## src/rtl/uart_pkg.sv

```systemverilog
// Shared types and default constants for the UART transmit scheduler.
package uart_pkg;

    localparam int UART_DATA_WIDTH  = 8;
    localparam int UART_CNT_WIDTH   = 16;
    localparam int UART_ACK_TIMEOUT = 15;

    typedef enum logic [2:0] {
        IDLE      = 3'd0,
        FETCH     = 3'd1,
        LATCH     = 3'd2,
        START     = 3'd3,
        WAIT_ACK  = 3'd4,
        WAIT_DONE = 3'd5,
        FLUSH     = 3'd6
    } sched_state_t;

endpackage

```

## src/rtl/uart_tx_scheduler.sv

```systemverilog
// Drains a byte FIFO into a UART transmitter one byte at a time, with
// acknowledge timeout, flush support and sent/dropped byte counters.
module uart_tx_scheduler
    import uart_pkg::*;
#(
    parameter int DATA_WIDTH  = UART_DATA_WIDTH,
    parameter int CNT_WIDTH   = UART_CNT_WIDTH,
    parameter int ACK_TIMEOUT = UART_ACK_TIMEOUT
) (
    input  logic                  clk,
    input  logic                  rst,
    input  logic                  enable,
    input  logic                  flush,
    input  logic                  fifo_empty,
    input  logic [DATA_WIDTH-1:0] fifo_dout,
    output logic                  fifo_ren,
    input  logic                  tx_busy,
    output logic                  tx_start,
    output logic [DATA_WIDTH-1:0] tx_data,
    output logic                  sched_busy,
    output logic                  ack_err,
    output logic [CNT_WIDTH-1:0]  byte_cnt,
    output logic [CNT_WIDTH-1:0]  drop_cnt
);

    localparam int TO_W = (ACK_TIMEOUT < 1) ? 1 : $clog2(ACK_TIMEOUT + 1);
    localparam logic [TO_W-1:0] TO_MAX = TO_W'(ACK_TIMEOUT);

    sched_state_t    state, state_nxt;
    logic [TO_W-1:0] to_cnt;
    logic            timeout;

    assign timeout = (to_cnt == TO_MAX);

    always_ff @(posedge clk or negedge rst) begin
        if (!rst) state <= IDLE;
        else      state <= state_nxt;
    end

    // A transmitter that answers on the very cycle the timeout expires wins.
    always_comb begin
        state_nxt = state;
        unique case (state)
            IDLE: begin
                if (flush && !fifo_empty)                    state_nxt = FLUSH;
                else if (enable && !fifo_empty && !tx_busy)  state_nxt = FETCH;
            end
            FETCH:     state_nxt = LATCH;
            LATCH:     state_nxt = START;
            START:     state_nxt = WAIT_ACK;
            WAIT_ACK: begin
                if (tx_busy)      state_nxt = WAIT_DONE;
                else if (timeout) state_nxt = IDLE;
            end
            WAIT_DONE: if (!tx_busy)  state_nxt = IDLE;
            FLUSH:     if (fifo_empty) state_nxt = IDLE;
            default:   state_nxt = IDLE;
        endcase
    end

    // Read strobes are qualified by fifo_empty so an empty FIFO is never read.
    always_comb begin
        fifo_ren   = 1'b0;
        tx_start   = 1'b0;
        ack_err    = 1'b0;
        sched_busy = (state != IDLE);
        unique case (state)
            FETCH:    fifo_ren = !fifo_empty;
            START:    tx_start = 1'b1;
            WAIT_ACK: ack_err  = timeout && !tx_busy;
            FLUSH:    fifo_ren = !fifo_empty;
            default: ;
        endcase
    end

    always_ff @(posedge clk or negedge rst) begin
        if (!rst) begin
            to_cnt   <= '0;
            tx_data  <= '0;
            byte_cnt <= '0;
            drop_cnt <= '0;
        end else begin
            to_cnt <= (state == WAIT_ACK) ? to_cnt + TO_W'(1) : '0;
            if (state == LATCH)
                tx_data <= fifo_dout;
            if (state == WAIT_DONE && !tx_busy)
                byte_cnt <= byte_cnt + CNT_WIDTH'(1);
            if (state == FLUSH && !fifo_empty)
                drop_cnt <= drop_cnt + CNT_WIDTH'(1);
        end
    end

endmodule

```

## config.mk

```make
export PLATFORM = asap7
export DESIGN_NAME = uart_tx_scheduler
export DESIGN_NICKNAME = d
export VERILOG_FILES = /design/src/rtl/uart_pkg.sv /design/src/rtl/uart_tx_scheduler.sv
export SDC_FILE = /design/constraint.sdc
export NUM_CORES = 1
export LEC_CHECK = 0
export BUFFER_PORTS_ARGS = -buffer_cell BUFx4_ASAP7_75t_R
export CORE_UTILIZATION = 52
export CORNER = TC
export DETAILED_ROUTE_END_ITERATION = 16
export PLACE_DENSITY = 0.85
export SETUP_SLACK_MARGIN = 2.0
export SYNTH_ARGS = -nofsm -noshare
export SYNTH_HDL_FRONTEND = slang
export SYNTH_SLANG_ARGS = --single-unit
```

## constraint.sdc

```tcl
# times in ps, capacitances in fF
create_clock -name clk -period 385 [get_ports clk]
set_input_delay 38.5 -clock clk [delete_from_list [all_inputs] [get_ports clk]]
set_output_delay 38.5 -clock clk [all_outputs]
set_load 5 [all_outputs]
```

; ---- Yosys cells after proc, flatten, opt, wreduce, memory -nomap -nowiden
; Cells that the tools add are included.
[classes]
shift = 0
mux = 11
mul = 0
div_mod_pow = 0
bitwise = 0
reduce_logical = 12
add_sub_neg = 3
magnitude_cmp = 0
eq_ne = 11
[op_table]
columns = op, count
row1 = "16-bit by 1-bit adder with 16-bit output, second input constant", 2
row2 = 3-bit case mux with 7 select lines, 1
row3 = 3-bit 2-to-1 mux, 6
row4 = "3-bit equality test, second input constant", 3
row5 = "3-bit by 2-bit equality test with 1-bit output, second input constant", 2
row6 = 1-bit logical AND, 6
row7 = "3-bit != test, second input constant", 2
row8 = "4-bit by 1-bit adder with 4-bit output, second input constant", 1
row9 = "4-bit equality test, second input constant", 1
row10 = 4-bit 2-to-1 mux, 1
row11 = "2-bit != test, second input constant", 2
row12 = 4-bit AND reduction, 1
row13 = "3-bit by 1-bit equality test with 1-bit output, second input constant", 1
row14 = 3-bit zero test, 1
row15 = 1-bit 2-to-1 mux, 3
row16 = 3-bit nonzero test, 1
row17 = 1-bit zero test, 2
row18 = 2-bit OR reduction, 1
[word_totals]
mem_count = 0
mem_bits_rw = 0
latchBits = 0
out_inout_bits = 44
romBits = 0
elab_cells = 42
regBits = 47
in_bits = 14

; ---- Logic depth before layout (Yosys ltp)
[depth]
word_depth = 6
ltp_mapped = 6
depth_no_buf = 5

; ---- Least setup slack after synthesis
; No wires, ideal clock.
[synth_timing]
kind = register to register
from = reg state[0]
to = reg byte_cnt[12]
t_required_ps = 357.0
arrival_time_ps = 289.1
path_buffers = 0
path_stages_with_launch = 6
setup_time_ps = 28.0
setup_slack_ps = 67.9
period_less_slack_ps = 317.1
cell_sequence = DFFASRHQNx1 -> OR2x2 -> OR5x1 -> OR5x1 -> OR4x1 -> XNOR2x1
[synth_between]
elab_chain_len = 2
[synth_rtl]
columns = item, line
row1 = start: declaration, uart_tx_scheduler.sv:29  ; sched_state_t state, state_nxt;
row2 = start signal: assignment, uart_tx_scheduler.sv:37  ; else state <= state_nxt;
row3 = 3-bit equality test, uart_tx_scheduler.sv:86  ; if (state == WAIT_DONE && !tx_busy)
row4 = 1-bit logical AND, uart_tx_scheduler.sv:86
row5 = end signal: assignment, uart_tx_scheduler.sv:87  ; byte_cnt <= byte_cnt + CNT_WIDTH'(1);
row6 = end: declaration, uart_tx_scheduler.sv:22  ; output logic [CNT_WIDTH-1:0] byte_cnt,
; Every way passes these cells.
; A chain may end at the register's enable or synchronous reset.

; ---- Final worst setup path
[layout_timing]
from = reg state[0]
to = reg drop_cnt[10]
[layout_between]
elab_chain_len = 2
[layout_rtl]
columns = item, line
row1 = 3-bit equality test, uart_tx_scheduler.sv:88  ; if (state == FLUSH && !fifo_empty)
row2 = 1-bit logical AND, uart_tx_scheduler.sv:88
row3 = end signal: assignment, uart_tx_scheduler.sv:89  ; drop_cnt <= drop_cnt + CNT_WIDTH'(1);
row4 = end: declaration, uart_tx_scheduler.sv:23  ; output logic [CNT_WIDTH-1:0] drop_cnt
; Every way passes these cells.

==> run summary <==
### Synth
- **library cell occupying the most area in the post-synthesis netlist** DFFASRHQNx1_ASAP7_75t_R
- **Compound-Gate Fraction of Synth Area** 6.98%
- **Post-Synthesis Cell Area** 33.8 µm²
- **cells taking the most area after synthesis** DFFASRHQNx1_ASAP7_75t_R (53%), XNOR2x2_ASAP7_75t_R (12%), INVx1_ASAP7_75t_R (5.8%), NOR2x1_ASAP7_75t_R (3.9%), AO21x1_ASAP7_75t_R (3.4%)
- **arithmetic-cell share of the synthesized area counting full adders, half adders and majority gates** 0%
- **largest family of logic cells by synthesized area** simple AND/OR/NAND/NOR gates
- **part of the Yosys area used for sequential elements** 52.7%
- **top-area cell type share of the netlist area** 52.7%
- **area fraction in and, or, nand and nor cells after synthesis** 19.8%
- **flip-flop and latch count after synthesis** 47
- **number of warning messages in the yosys log** 1
- **syn_area_per_cell** 0.151 µm²
- **synthesized instance count** 224
- **synthesized-area fraction occupied by xor and xnor cells** 13.3%
- **distinct cell type count of the synthesized netlist** 22

### Placement
- **Post-DP HPWL** 439 µm
- **routability-driven placement congestion ratio** 0.558
- **PortBufs** 57
- **worst slack at placement** 45.2 ps
- **instance area at placement** 43.1 µm²

### GRT
- **vias in the first global route** 2112
- **total routing usage reported by global routing** 7.04%
- **largest net degree at the start of global routing** 48
- **total congestion overflow after global routing** 0
- **wire length of the first global-routing pass** 921 µm

### Outcome
- **outcome** finished clean

### Route
- **Residual DRC** 0
- **Avg WL per Cell** 1.45 µm
- **wire length after detailed routing** 570 µm
- **initial detailed-routing violation count** 26
- **mean number of vias per cell** 5.88
- **Detailed Routing Iterations Pass 1** 2
- **total via count in the routed design** 2317
- **Routed Antenna Nets** 0

### Job
- **max-cap violations** 0

### STA
- **Tcrit/Tclk final** 91.4%
- **Worst Setup Slack, final** 33.0 ps
- **RSZ-0062 raised after global routing** false
- **Setup Skew** 5.15 ps
- **min Tclk post-route** 352 ps
- **Final Hold Slack** 2.10 ps
- **Worst-Margin Slew** 125 ps
- **Max Transition Viols Final** 0
- **number of failing hold endpoints at the final stage** 0
- **tightest slew margin relative to the limit** 60.8%
- **Fmax** 2840 MHz
- **final setup violation count** 0
- **summed negative setup slack over all endpoints** 0 ps

### Cells and area
- **final design utilization** 70.7%
- **layout cell share with drive strength beyond 1** 34.8%
- **final net count** 349
- **growth of design area from synthesis to finish** 30.8%
- **number of antenna repair diodes** 0
- **Final Instance Area** 44.3 µm²

### CTS
- **CTS max path bufs** 2
- **H-tree lvl count** 2
- **TritonCTS clock tree** done
- **number of setup buffers added after CTS** 0
- **Clock Tree Root** BUFx2_ASAP7_75t_R
- **clock buffer count from CTS** 5
- **Clock transition at path regs** 41 ps
- **clock insertion delay at the later pin of the skew report** 56 ps
- **TritonCTS sink count** 47

### Worst hold path
- **Hold Crit Class** input pin to register
- **worst hold path depth** 2

### Floorplan
- **FP Rows** 29
- **effective utilization at floorplan** 54.1%
- **Vert. Die Dim** 10.1 µm
- **Std-Cell Core Area** 62.6 µm²
- **Top Ports** 58
- **Die Outline Area** 101 µm²
- **Chip Width** 10.1 µm

### Worst setup path
- **arrival time at the worst endpoint** 393 ps
- **critical path endpoint category** register
- **crit-path cells** INVx2, OR5x1, OR4x1, OR4x1, XNOR2x2
- **WS Path Type** register to register
- **cell repeated most along the worst path** OR4x1_ASAP7_75t_R
- **Worst Setup Start Kind** register
- **worst reg2reg path depth** 5
- **crit path max-delay cell type** DFFASRHQNx1_ASAP7_75t_R
- **Max FO, Critical Path** 11
- **required arrival time at the worst endpoint** 426 ps
- **maximum cell stage delay along the critical path** 90 ps
- **minimum setup slack among reg-to-reg paths** 33 ps

### Pwr
- **leakage dissipation** 29.3 nW
- **Power Density** 13500 nW/µm²
- **peak supply drop** 3260 µV

## layout by cell type, fill, tap and decap left out, types with 7 or more instances in the layout
master / n
OR3x1_ASAP7_75t_R: 12
DFFASRHQNx1_ASAP7_75t_R: 47
TIEHIx1_ASAP7_75t_R: 47
AND3x1_ASAP7_75t_R: 11
BUFx4_ASAP7_75t_R: 57
INVx1_ASAP7_75t_R: 45
BUFx2_ASAP7_75t_R: 9
AO21x1_ASAP7_75t_R: 13
OR4x1_ASAP7_75t_R: 10
NOR2x1_ASAP7_75t_R: 15
OR2x2_ASAP7_75t_R: 7
XNOR2x2_ASAP7_75t_R: 26
## final cells by class
| type | count | area (µm²) |
|---|---|---|
| Multi-Input combinational cell | 125 | 13.6 |
| Clock buffer | 7 | 0.744 |
| Tie cell | 47 | 2.06 |
| Timing Repair Buffer | 63 | 6.28 |
| Clock inverter | 1 | 0.0729 |
| Tap cell | 58 | 1.69 |
| Inverter | 46 | 2.03 |
| Fill cell | 333 | 18.3 |
| Sequential cell | 47 | 17.8 |
## through the flow
stage          instances  total power, mW
2_1_floorplan        270            0.433
3_3_place_gp         382            0.518
3_5_place_dp         382            0.521
4_1_cts              391            0.598
5_1_grt              394            0.615
6_report             394            0.596
## metal layers
layer / vias to the layer above / GRT usage, % / routed length (µm)
M6: 0 / 0 / 0
M5: 0 / 2.58 / 24
M2: 1223 / 14.9 / 191
M4: 36 / 3.04 / 74
M7: - / 0 / 0
M3: 179 / 14.1 / 280
M1: 879 / - / -
## flip-flops by register name, indices dropped and copies added (netlist names)
name      flops
tx_data       8
to_cnt        4
state         3
drop_cnt     16
byte_cnt     16
## critical path: cells and delay by family (launching register included)
family	cells	cell delay (ps)
XOR/XNOR	1	30
flip-flops	1	90
buffers and inverters	1	30
AND/OR/NAND/NOR	3	185
## logic make-up after synthesis
family	after synthesis
buf+inv	51
flops	47
other cells	1
xor+xnor	28
simple gates	73
compound gates	24
## power breakdown
part / total, mW / internal, mW / leakage, nW / switching [mW]
clock: 0.0794 / 0.0339 / 0.964 / 0.0455
combinational: 0.298 / 0.140 / 20.1 / 0.158
sequential: 0.218 / 0.181 / 8.24 / 0.0369
total: 0.596 / 0.355 / 29.3 / 0.241
## synth_stat cells
library cell             instances
AND2x2_ASAP7_75t_R               6
AND3x1_ASAP7_75t_R              11
AND4x1_ASAP7_75t_R               3
AO21x1_ASAP7_75t_R              13
BUFx2_ASAP7_75t_R                4
BUFx3_ASAP7_75t_R                1
DFFASRHQNx1_ASAP7_75t_R         47
INVx1_ASAP7_75t_R               45
INVx2_ASAP7_75t_R                1
NAND2x1_ASAP7_75t_R              5
NOR2x1_ASAP7_75t_R              15
OA211x2_ASAP7_75t_R              1
OA21x2_ASAP7_75t_R               4
OAI21x1_ASAP7_75t_R              6
OR2x2_ASAP7_75t_R                7
OR3x1_ASAP7_75t_R               12
OR4x1_ASAP7_75t_R               10
OR5x1_ASAP7_75t_R                4
TIEHIx1_ASAP7_75t_R              1
XNOR2x1_ASAP7_75t_R              1
XNOR2x2_ASAP7_75t_R             26
XOR2x2_ASAP7_75t_R               1
## repair_timing
item                                   CTS  global route
resized for setup                        0             0
hold buffers                             1             3
endpoints found under the hold margin   30             3
## path summary, 6_finish.rpt
kind	startpoint	end
worst max-delay path	state[0]	drop_cnt[10]
worst min register to register	to_cnt[3]	to_cnt[3]
max in group asynchronous	rst	tx_data[5]
worst min-delay path	fifo_dout[2]	tx_data[2]
worst max register to register	state[0]	drop_cnt[10]
min in group asynchronous	rst	drop_cnt[9]
Power figures use the tool's default switching activity.
